[config.mk]
export PLATFORM = ihp-sg13g2
export DESIGN_NAME = gf_poly_eval
export DESIGN_NICKNAME = d
export VERILOG_FILES = /design/src/rtl/gf_poly_eval.sv
export SDC_FILE = /design/constraint.sdc
export NUM_CORES = 1
export LEC_CHECK = 0
export BUFFER_PORTS_ARGS = -buffer_cell sg13g2_buf_4
export CORE_ASPECT_RATIO = 1.25
export CORE_MARGIN = 20
export CORE_UTILIZATION = 28
export DETAILED_ROUTE_END_ITERATION = 12
export HOLD_SLACK_MARGIN = 0.12
export PLACE_DENSITY = 0.5
export SLEW_MARGIN = 10
export SYNTH_ARGS = -nofsm -noshare
export SYNTH_HDL_FRONTEND = slang
export SYNTH_SLANG_ARGS = --single-unit
[constraint.sdc]
create_clock -name clk -period 1.3 [get_ports clk]
set_input_delay 0.13 -clock clk [delete_from_list [all_inputs] [get_ports clk]]
set_output_delay 0.13 -clock clk [all_outputs]
set_load 0.01 [all_outputs]
[src/rtl/gf_poly_eval.sv]
// Horner evaluation of a GF(2^6) polynomial (field x^6+x+1) at a captured point.
// Symbols arrive highest degree first; products come from an external multiplier controller.
module gf_poly_eval #(
    parameter int N_SYM = 8
) (
    input  logic       clk,
    input  logic       resetN,
    input  logic       start,
    input  logic [5:0] point,
    input  logic       sym_valid,
    input  logic [5:0] sym_data,
    output logic       sym_ready,
    output logic       busy,
    output logic       done,
    output logic [5:0] result,
    output logic       mul_start,
    output logic [5:0] mul_x,
    output logic [5:0] mul_y,
    input  logic       mul_ready,
    input  logic [5:0] mul_z
);

    localparam logic [5:0] NSYM = 6'(N_SYM);

    typedef enum logic [2:0] {IDLE, WAIT_SYM, MUL_REQ, MUL_WAIT, DONE} state_t;

    state_t     state_q, state_d;
    logic [5:0] acc_q, acc_d;
    logic [5:0] cnt_q, cnt_d;
    logic [5:0] pt_q, pt_d;
    logic [5:0] hold_q, hold_d;
    logic [5:0] result_q, result_d;
    logic       mw_first_q, mw_first_d;
    logic       last_sym;

    always_comb begin
        state_d    = state_q;
        acc_d      = acc_q;
        cnt_d      = cnt_q;
        pt_d       = pt_q;
        hold_d     = hold_q;
        mw_first_d = 1'b0;
        sym_ready  = 1'b0;
        busy       = 1'b1;
        done       = 1'b0;
        mul_start  = 1'b0;
        mul_x      = '0;
        mul_y      = '0;
        last_sym   = (cnt_q + 6'd1 == NSYM);

        case (state_q)
            IDLE: begin
                busy = 1'b0;
                if (start) begin
                    pt_d    = point;
                    acc_d   = '0;
                    cnt_d   = '0;
                    state_d = WAIT_SYM;
                end
            end
            WAIT_SYM: begin
                sym_ready = 1'b1;
                if (sym_valid) begin
                    hold_d = sym_data;
                    if (cnt_q != NSYM) cnt_d = cnt_q + 6'd1;
                    // acc*point is zero for the first symbol, acc=0 or point=0: skip the multiplier
                    if (cnt_q == '0 || acc_q == '0 || pt_q == '0) begin
                        acc_d = sym_data;
                        if (last_sym) state_d = DONE;
                    end else begin
                        state_d = MUL_REQ;
                    end
                end
            end
            MUL_REQ: begin
                mul_start  = 1'b1;
                mul_x      = acc_q;
                mul_y      = pt_q;
                mw_first_d = 1'b1;
                state_d    = MUL_WAIT;
            end
            MUL_WAIT: begin
                mul_x = acc_q;
                mul_y = pt_q;
                // the multiplier's ready flag is stale in the cycle right after mul_start
                if (!mw_first_q && mul_ready) begin
                    acc_d   = mul_z ^ hold_q;
                    state_d = (cnt_q == NSYM) ? DONE : WAIT_SYM;
                end
            end
            DONE: begin
                done    = 1'b1;
                state_d = IDLE;
            end
            default: begin
                busy    = 1'b0;
                state_d = IDLE;
            end
        endcase

        result_d = (state_d == DONE) ? acc_d : result_q;
    end

    always_ff @(posedge clk or negedge resetN) begin
        if (!resetN) begin
            state_q    <= IDLE;
            acc_q      <= '0;
            cnt_q      <= '0;
            pt_q       <= '0;
            hold_q     <= '0;
            result_q   <= '0;
            mw_first_q <= 1'b0;
        end else begin
            state_q    <= state_d;
            acc_q      <= acc_d;
            cnt_q      <= cnt_d;
            pt_q       <= pt_d;
            hold_q     <= hold_d;
            result_q   <= result_d;
            mw_first_q <= mw_first_d;
        end
    end

    assign result = result_q;

endmodule

* Yosys cells after proc, flatten, opt, wreduce, memory -nomap -nowiden
Cells that the tools add are included.
** Word-level totals
- Bits of input ports :: 23
- Bits in registers :: 34
** Cells by class
- $add $sub $neg :: 1
- Bitwise gates (word level) :: 1
- Reduce and logical (&&, ||, !) cells :: 14
- Equality and inequality tests :: 11
- Multiplexer cells :: 22
** Operators with widths (number)
- $mux W6 :: 9
- $logic_not A6 Y1 :: 3
- $mux W3 :: 6
- $pmux W6 S3 :: 1
- $eq A6 B4 Y1 const B :: 2
- $pmux W3 S4 :: 1
- $pmux W6 S2 :: 1
- $add A6 B1 Y6 const B :: 1
- $eq A3 B2 Y1 const B :: 2
- $eq A3 B3 Y1 const B :: 2
- $ne A2 B2 Y1 const B :: 3
- $ne A6 B4 Y1 const B :: 1
- $xor A6 B6 Y6 :: 1
- $mux W1 :: 4
- $reduce_and A2 Y1 :: 2
- $reduce_and A4 Y1 :: 1
- $reduce_or A4 Y1 :: 1
- $eq A3 B1 Y1 const B :: 1
- $logic_not A3 Y1 :: 1
- $logic_or A1 B1 Y1 :: 2
- $reduce_bool A2 Y1 :: 1
- $reduce_or A2 Y1 :: 1
- $logic_and A1 B1 Y1 :: 1
- $logic_not A1 Y1 :: 1

* Logic depth before layout (Yosys ltp)
Gate-level depths: netlist of the first run.
- Depth in word-level cells :: 7
- Mapped depth :: 8
- Depth with buffers taken out :: 5

* Least setup slack after synthesis of the first run
No wires, ideal clock.
- Path type :: register -> register
- Start :: register acc_q[4]
- End :: register result_q[0] (netlist: result[0])
- Path buffers :: 1
- Setup time :: 0.118 ns
- Period minus slack after synthesis :: 1.073 ns
- Cell stages (with the launch flop) :: 7
- Slack :: 0.227 ns
- Data arrival time :: 0.955 ns
- Path through :: dfrbpq_1 -> or4_1 -> nor3_2 -> nand2b_1 -> a22oi_1 -> buf_4 -> mux2_1
** On the way
- Cells in the longest elaborated chain, start to end :: 7
** Ends and longest elaborated chain
- start: declaration :: line 28 : logic [5:0] acc_q, acc_d;
- start signal: assignment :: line 107 : acc_q <= '0;
- start signal: assignment :: line 115 : acc_q <= acc_d;
- $logic_not A6 Y1 (*) :: line 67 : if (cnt_q == '0 || acc_q == '0 || pt_q == '0) begin
- $logic_or A1 B1 Y1 (*) (2 in a row) :: line 67
- $mux W3 :: line 67
- $mux W3 :: line 63 : if (sym_valid) begin
- $pmux W3 S4 :: line 51 : case (state_q)
- $eq A3 B3 Y1 :: line 101 : result_d = (state_d == DONE) ? acc_d : result_q;
- end signal: assignment :: line 119 : result_q <= result_d;
- end: declaration :: line 32 : logic [5:0] result_q, result_d;
Mark *: on every way between the ends. The rest lies on a longest branch, timed or not.
A chain may end at the register's enable or synchronous reset.

* Worst setup path after layout of the first run
- Start :: register acc_q[4]
- End :: register result_q[5] (netlist: result[5])
** RTL lines (line)
- $logic_not A6 Y1 :: 67
- $logic_or A1 B1 Y1 (2 in a row) :: 67
- $mux W6 :: 67
- $mux W6 :: 63
- $pmux W6 S3 :: 51
- via acc_d[5] :: 28
The timed path passes the listed nets, and every way through them passes these cells.

==> results of run 1 <==
-- state kept, by name (all words and copies together) (netlist names) --
| register | flops |
|---|---|
| pt_q | 6 |
| cnt_q | 6 |
| hold_q | 6 |
| acc_q | 6 |
| state_q | 3 |
| result | 6 |
| mw_first_q | 1 |
-- synth_stat cells (all sizes together) --
cell type,n,share of area [%]
nor2,12,2.5
nand2b,4,1.0
dfrbpq,34,48
a21o,6,2.2
xnor2,1,0.42
and2,13,3.4
a21oi,6,1.6
nor3,6,1.8
or4,1,0.42
nand3b,3,1.1
mux2,20,10
nand4,7,2.2
o21ai,22,5.7
nand3,25,6.5
xor2,6,2.5
nor2b,3,0.89
nor4,3,0.94
or2,1,0.26
buf,12,3.5
a22oi,3,0.94
inv,14,2.2
nand2,7,1.5
-- worst paths after layout --
path	depth (start not counted)	to	slack (ns)	start
worst min-delay path	3	state_q[0]$_DFF_PN0_	0.16	sym_valid
worst min register to register	2	hold_q[4]$_DFFE_PN0P_	0.31	hold_q[4]$_DFFE_PN0P_
worst max-delay path	6	result[5]$_DFFE_PN0P_	0.12	acc_q[4]$_DFF_PN0_
max in group asynchronous	3	acc_q[5]$_DFF_PN0_	0.51	resetN
worst max register to register	6	result[5]$_DFFE_PN0P_	0.12	acc_q[4]$_DFF_PN0_
min in group asynchronous	2	acc_q[1]$_DFF_PN0_	0.49	resetN
-- worst max-delay path, delay by kind of cell (launching register included) --
| kind | cells | cell delay, ns |
|---|---|---|
| buffers and inverters | 1 | 0.20 |
| multiplexers | 1 | 0.11 |
| AND/OR/NAND/NOR | 4 | 0.55 |
| flip-flops | 1 | 0.22 |
-- power by group through the flow --
stage / Sequential [mW] / Combinational [mW] / Clock [mW]
final: 2.28 / 1.80 / 0.526
after detailed placement: 2.30 / 1.76 / 0
after global routing: 2.34 / 2.00 / 0.580
after floorplan: 2.23 / 1.11 / 0
after CTS: 2.28 / 1.80 / 0.541
after global placement: 2.29 / 1.76 / 0
-- timing repair --
action                     CTS  global route
hold buffers                10             0
setup buffers                0             1
setup endpoints to repair    0            12
gates resized for setup      0             8
hold endpoints to repair    12             0
-- area by class of cell --
class	instances	area share (%)
Clock buffer	9	2.84
Clock inverter	6	0.710
Inverter	14	1.66
Multi-Input combinational cell	149	35.7
Sequential cell	34	36.2
Timing Repair Buffer	84	22.8
-- per-layer routing --
layer	global-route usage, %	routed length (um)	vias up
Metal5	0	0	-
Metal4	0.355	283	0
Metal3	7.71	3550	31
Metal2	13.0	4330	771
Metal1	-	-	928
-- cells by family after synthesis --
logic type             share of synthesized area, %
flip-flops                                     48.0
XOR/XNOR                                       2.93
AND/OR/NAND/NOR                                22.5
multiplexers                                   10.4
buffers and inverters                          5.70
AO/OA/AOI/OAI                                  10.4
==> key figures, run 1 <==
Status
  – Status: finished, final reports clean

Setup path
  – Worst Setup End Kind: flop
  – Critical Path RT: 1.41 ns
  – CP max stage delay: 0.23 ns
  – Startpoint Class: flop
  – Critical path cell sequence: or4_1 > nor3_2 > buf_1 > nand3_1 > nand4_1 > mux2_1
  – Critical path's slowest cell: or4_1
  – Crit-path max FO: 7
  – Worst EP arrival: 1.29 ns
  – WS Path Type: flop to flop

Pwr
  – Total chip power: 4.61 mW
  – Comb power frac: 39.1%
  – Pwr per Cell Area: 1000 nW/um^2
  – Net Switching: 1.36 mW
  – Worst ir drop on vdd: 6.13 mV
  – LEAKAGE: 484 nW
  – Internal power: 3.25 mW
  – Seq pwr share: 49.5%
  – Clk pwr share: 11.4%
  – Switching share of power: 29.6%

Timing
  – Final hold viol count: 0
  – RSZ-0062 raised after global routing: false
  – Final worst-path cycle share: 91.0%
  – Max Freq: 846 MHz
  – Final worst slack: 0.117 ns
  – Worst relative slew slack: 90.4%
  – Worst hold slack: 0.157 ns
  – Tmin final: 1.18 ns
  – Setup TNS: 0 ns
  – Max-fanout violation count: 0
  – Max Slew Vio Count: 0
  – Worst-Margin Slew: 0.242 ns
  – Clk_skew: 0.00501 ns
  – Endpoints failing setup: 0

Place
  – Detailed Place HPWL: 6.47 mm
  – Dpl cell area: 4210 sq um
  – Placed Instances: 270
  – PortBufs: 44
  – Pre-CTS setup slack: 0.0212 ns
  – Routability cong.: 0.494

Floorplan
  – Initial cell density of the core: 28.9%
  – Die area: 23,000 sq um
  – Die H: 165 um
  – N_taps: 0
  – Num rows: 32
  – Die width: 140 um
  – Core region area: 12,000 sq um
  – I/O Pins: 45

Clock network
  – Sink Count: 34
  – CTS tree: done
  – H-tree Lvls: 3
  – Clock latency on the worst-skew pair: 0.23 ns
  – CTS clk-pin slew, worst paths: 0.04 ns
  – CTS max path bufs: 2
  – CTS buffer count: 9
  – Clock Tree Root: buf_4

Cells and area
  – Final Instance Area: 4600 sq um
  – Ant diodes: 0
  – Register area: 1670 sq um
  – Area of the multi-input gates: 1640 sq um
  – P&R area growth vs syn: 32.5%
  – Commonest non-fill, non-tap cells in the layout: buf_4, dfrbpq_1, nand3_1
  – Final Core Density: 38.3%
  – Share of cells above drive strength 1: 23.0%
  – Non-filler cells, final: 296
  – NumNets Final: 315
  – # fillers: 799
  – Leading cell type in the layout, fill and taps excluded: buf_4

Synthesis
  – Register area share after synthesis: 48.0%
  – Synth cell types: 27
  – FF+latch count, synth: 34
  – Syn Area/Cell: 16.6 sq um
  – Syn Nets: 232
  – Cells after synthesis: 209
  – Synth Warn #: 1
  – Synth Cell Area: 3470 sq um

GRT
  – Largest net degree at the start of global routing: 9
  – Total gr overflow: 0
  – Vias in the first global route: 1,831
  – First-pass GRT wire length: 12.5 mm
  – Tot GR Track Use: 5.08%
  – Initial antenna violation count: 0

Detailed routing
  – WL/cell: 27.6 um
  – First drt pass iteration count: 4
  – DRC violations left: 0
  – Post-DR vias/cell: 5.84
  – Final ANT Viol Nets: 0
  – Vias: 1,730
  – Final wirelength: 8.16 mm
  – Iteration-0 DRC Markers: 73

Min path
  – HP Class: input port to flop

Run
  – Max cap viols: 0
No activity file was read; power rests on OpenSTA's default activity.
==> run 2: changes to the inputs <==
- CELL_PAD_IN_SITES_DETAIL_PLACEMENT: unset -> 2
- CELL_PAD_IN_SITES_GLOBAL_PLACEMENT: unset -> 2
- PLACE_DENSITY: 0.5 -> 0.7
==> run 2 against run 1 <==
Fmax fell by 2.0%; sequential share of layout area fell by 0.70 points; cell area rose by 1.9%; worst hold slack better by 0.0011 ns; largest power group unchanged.
==> key figures, run 2 (synthesis gave the netlist of run 1 again) <==
GRT
  – Tot GR Track Use: 5.51%
  – Initial antenna violation count: 0
  – Vias in the first global route: 1,965
  – Most used routing layer in global routing: Metal2
  – Total gr overflow: 0
  – GR Util Metal3: 7.99%
  – Largest net degree at the start of global routing: 9
  – First-pass GRT wire length: 13.7 mm
  – Grt Metal4 use: 0.188%
  – Metal2 Use GR: 14.9%

Setup path
  – Critical Path RT: 1.41 ns
  – R2R Setup Slk: 0.09 ns
  – Critical path's slowest cell: or4_1
  – Worst EP arrival: 1.32 ns
  – Reg2reg path depth: 7
  – CP max stage delay: 0.23 ns
  – R2r endpoint: result[2]$_DFFE_PN0P_
  – WS Path Type: flop to flop
  – Crit-path max FO: 7
  – Critical path cell sequence: or4_1 > nor3_2 > buf_1 > nand3_1 > nand4_1 > buf_2 > mux2_1
  – Worst Setup End Kind: flop
  – Startpoint Class: flop
  – Reg2reg start: acc_q[3]$_DFF_PN0_
  – Crit path launch: acc_q[3]$_DFF_PN0_

Floorplan
  – Initial cell density of the core: 28.9%
  – Num rows: 32
  – Die area: 23,000 sq um
  – Die width: 140 um
  – N_taps: 0
  – Core region area: 12,000 sq um
  – Die H: 165 um
  – I/O Pins: 45

Timing
  – Worst relative slew slack: 82.6%
  – Worst-Margin Slew: 0.435 ns
  – Max Slew Vio Count: 0
  – Final worst-path cycle share: 92.9%
  – Final worst slack: 0.0929 ns
  – RSZ-0062 raised after global routing: false
  – Tmin final: 1.21 ns
  – Clk_skew: 0.00398 ns
  – Max Freq: 828 MHz
  – Endpoints failing setup: 0
  – Max-fanout violation count: 0
  – Final hold viol count: 0

Cells and area
  – Commonest non-fill, non-tap cells in the layout: buf_4, dfrbpq_1, buf_1
  – Area of the multi-input gates: 1650 sq um
  – Register area: 1670 sq um
  – P&R area growth vs syn: 35.0%
  – Final Core Density: 39.0%
  – # fillers: 816
  – Share of cells above drive strength 1: 23.4%
  – NumNets Final: 323
  – Ant diodes: 0
  – Leading cell type in the layout, fill and taps excluded: buf_4

Min path
  – Cell depth of the worst hold path: 3
  – Min-delay src: sym_valid
  – HP Class: input port to flop
  – Hold endpoint: state_q[0]$_DFF_PN0_

Pwr
  – Pwr per Cell Area: 1000 nW/um^2
  – Worst ir drop on vdd: 10.6 mV
  – LEAKAGE: 479 nW

Detailed routing
  – Final ANT Viol Nets: 0
  – Post-DR vias/cell: 5.82
  – WL/cell: 29.5 um
  – Iteration-0 DRC Markers: 68
  – Vias: 1,769
  – First drt pass iteration count: 4
  – Final wirelength: 8.96 mm
  – DRC violations left: 0

Clock network
  – CTS tree: done
  – Sink Count: 34
  – CTS clk-pin slew, worst paths: 0.04 ns
  – CTS max path bufs: 2
  – Clock latency on the worst-skew pair: 0.23 ns
  – Clock Tree Root: buf_4
  – CTS buffer count: 9
  – H-tree Lvls: 3

Place
  – Routability cong.: 0.497
  – PortBufs: 44
  – Pre-CTS setup slack: -0.0222 ns
  – Detailed Place HPWL: 7.06 mm

Run
  – Max cap viols: 0

Status
  – Status: finished, final reports clean
[run 2: report_power, final]
part	switching (mW)	internal [mW]
registers	0.250	2.04
logic	0.918	0.982
clock network	0.252	0.267
total	1.42	3.28
[run 2: final cells by class]
cell class	count	share of cell area, %
Multi-Input combinational cell	149	35.2
Timing Repair Buffer	92	24.1
Clock buffer	9	2.79
Inverter	14	1.63
Clock inverter	6	0.697
Sequential cell	34	35.5
[run 2: worst max-delay path, delay by kind of cell, from the launching register on]
kind          cells  cell delay (ns)
buf+inv           2             0.27
mux               1             0.09
flops             1             0.21
simple gates      4             0.50
[run 2: layer usage]
metal   part of all wire, %  wire, um
Metal5                    0         0
Metal4                  1.6       143
Metal2                   57      5150
Metal3                   41      3670
[run 2: worst max-delay path by stage]
stage | to
after floorplan | result[0]$_DFFE_PN0P_
after global placement | result[5]$_DFFE_PN0P_
after detailed placement | result[2]$_DFFE_PN0P_
after CTS | result[2]$_DFFE_PN0P_
after global routing | result[2]$_DFFE_PN0P_
final | result[2]$_DFFE_PN0P_
[run 2: repair_timing]
item	CTS	global route
hold buffers	12	0
setup endpoints to repair	4	6
pin swaps	1	2
setup buffers	5	2
resized for setup	1	7
hold endpoints to repair	15	0
[run 2: per-stage QoR]
stage	setup TNS, ns	total power, mW	std cells	hold WS, ns	instance area [sq um]
floorplan	0	3.34	209	0.227	3470
global placement	0	4.05	270	0.297	4210
detailed placement	-0.0325	4.09	270	0.303	4210
CTS	0	4.70	302	0.148	4630
global route	0	5.01	304	0.146	4690
finish	0	4.71	304	0.158	4690
==> run 3: changes to the inputs <==
- PLACE_DENSITY: 0.7 -> 0.77
==> run 3 against run 2 <==
Combinational power barely moved; clock power up 3%; critical endpoint is now result[5]$_DFFE_PN0P_; non-clock buffer count shrank 4; setup slack worse by 0.051 ns; first-iteration DRC count grew 5.9%; largest cell class unchanged; clock-buffer cell count is the same; sequential cell count is the same; cell area decreased by 0.74%; register-to-register slack lost 0.05 ns.
==> key figures, run 3 (synthesis gave the netlist of run 1 again) <==
Status
  – Status: finished, final reports clean

Place
  – Routability cong.: 0.497
  – PortBufs: 44
  – Detailed Place HPWL: 6.93 mm
  – Dpl cell area: 4190 sq um
  – Placed Instances: 268

Detailed routing
  – DRC violations left: 0
  – Metal2 Wirelength: 5.27 mm
  – Metal4 WL: 133 um
  – WL/cell: 30.1 um
  – Final wirelength: 9.03 mm
  – Final ANT Viol Nets: 0
  – Metal3 WL: 3.63 mm
  – Vias: 1,803
  – First drt pass iteration count: 4
  – Post-DR vias/cell: 6.01
  – Iteration-0 DRC Markers: 72

Setup path
  – R2r endpoint: result[5]$_DFFE_PN0P_
  – Startpoint Class: flop
  – R2R Setup Slk: 0.04 ns
  – Worst Setup End Kind: flop
  – Reg2reg start: state_q[0]$_DFF_PN0_
  – Worst EP arrival: 1.37 ns
  – Critical Path RT: 1.41 ns
  – WS Path Type: flop to flop
  – Crit-path max FO: 6
  – Reg2reg path depth: 7

Cells and area
  – Commonest non-fill, non-tap cells in the layout: buf_4, dfrbpq_1, nand3_1
  – Final Core Density: 38.7%
  – Ant diodes: 0
  – Share of cells above drive strength 1: 22.7%
  – Leading cell type in the layout, fill and taps excluded: buf_4
  – Final Instance Area: 4650 sq um
  – Non-filler cells, final: 300
  – # fillers: 804
  – P&R area growth vs syn: 34.0%
  – NumNets Final: 319

GRT
  – Largest net degree at the start of global routing: 9
  – Total gr overflow: 0
  – First-pass GRT wire length: 13.7 mm
  – Initial antenna violation count: 0
  – Tot GR Track Use: 5.60%
  – Vias in the first global route: 1,984

Timing
  – Max Freq: 795 MHz
  – Final worst-path cycle share: 96.8%
  – Endpoints failing setup: 0
  – Final hold viol count: 0
  – Tmin final: 1.26 ns
  – Max-fanout violation count: 0
  – Worst relative slew slack: 88.0%
  – Max Slew Vio Count: 0
  – Worst-Margin Slew: 0.302 ns
  – Clk_skew: 0.00481 ns
  – Setup TNS: 0 ns

Min path
  – HP Class: input port to flop
  – Hold endpoint: state_q[0]$_DFF_PN0_
  – Cell depth of the worst hold path: 3
  – Min-delay src: sym_valid

Clock network
  – H-tree Lvls: 3
  – CTS max path bufs: 2
  – CTS clk-pin slew, worst paths: 0.04 ns
  – CTS tree: done
  – Sink Count: 34
  – Clock latency on the worst-skew pair: 0.23 ns
  – Clock Tree Root: buf_4
  – CTS buffer count: 9

Floorplan
  – I/O Pins: 45
  – N_taps: 0
  – Die H: 165 um
  – Die width: 140 um
  – Die area: 23,000 sq um
  – Num rows: 32
  – Initial cell density of the core: 28.9%
  – Core region area: 12,000 sq um

Pwr
  – LEAKAGE: 486 nW
  – Worst ir drop on vdd: 8.19 mV
  – Total chip power: 4.73 mW
  – Pwr per Cell Area: 1020 nW/um^2

Run
  – Max cap viols: 0
run 3: critical path: stages (launching register included):
cell and delay (ns):
dfrbpq_1 0.22, nor2_1 0.19, a22oi_1 0.13, buf_4 0.12
buf_1 0.07, o21ai_1 0.09, nand4_1 0.17, mux2_1 0.15
run 3: power breakdown:
group | total [mW] | internal [mW] | switching [mW]
logic | 1.91 | 0.967 | 0.940
registers | 2.28 | 2.04 | 0.248
clock network | 0.535 | 0.267 | 0.268
total | 4.73 | 3.27 | 1.46
run 3: how the worst max path moves through the flow:
stage | startpoint | end | cells after the start
after floorplan | acc_q[4]$_DFF_PN0_ | result[0]$_DFFE_PN0P_ | 6
after global placement | pt_q[5]$_DFFE_PN0P_ | result[0]$_DFFE_PN0P_ | 6
after detailed placement | pt_q[4]$_DFFE_PN0P_ | result[0]$_DFFE_PN0P_ | 6
after CTS | state_q[0]$_DFF_PN0_ | result[2]$_DFFE_PN0P_ | 5
after global routing | state_q[0]$_DFF_PN0_ | result[0]$_DFFE_PN0P_ | 7
final | state_q[0]$_DFF_PN0_ | result[5]$_DFFE_PN0P_ | 7
run 3: layout make-up:
type / instances / area (sq um) / area share (%)
Multi-Input combinational cell: 149 / 1640 / 35.3
Clock inverter: 6 / 32.7 / 0.702
Inverter: 14 / 76.2 / 1.64
Timing Repair Buffer: 88 / 1100 / 23.7
Clock buffer: 9 / 131 / 2.81
Sequential cell: 34 / 1670 / 35.8
run 3: per-stage QoR:
step	hold slack (ns)	setup slack, ns
after global routing	0.150	-0.0108
after detailed placement	0.301	-0.0327
after CTS	0.147	0.000111
after global placement	0.298	-0.0443
after floorplan	0.227	0.227
final	0.163	0.0415
run 3: routing by layer:
layer   part of all wire (%)  vias up  GRT usage [%]
Metal5                     0        -              0
Metal2                    58      849           15.6
Metal3                    40       17           7.88
Metal1                     -      937              -
Metal4                   1.5        0         0.0417
run 3: what timing repair did:
action / 4_1_cts / 5_1_grt
setup buffers: 2 / 2
setup endpoints to repair: 3 / 16
gates resized for setup: 1 / 9
hold buffers: 13 / 0
pin swaps: 0 / 1
endpoints found under the hold margin: 14 / 0
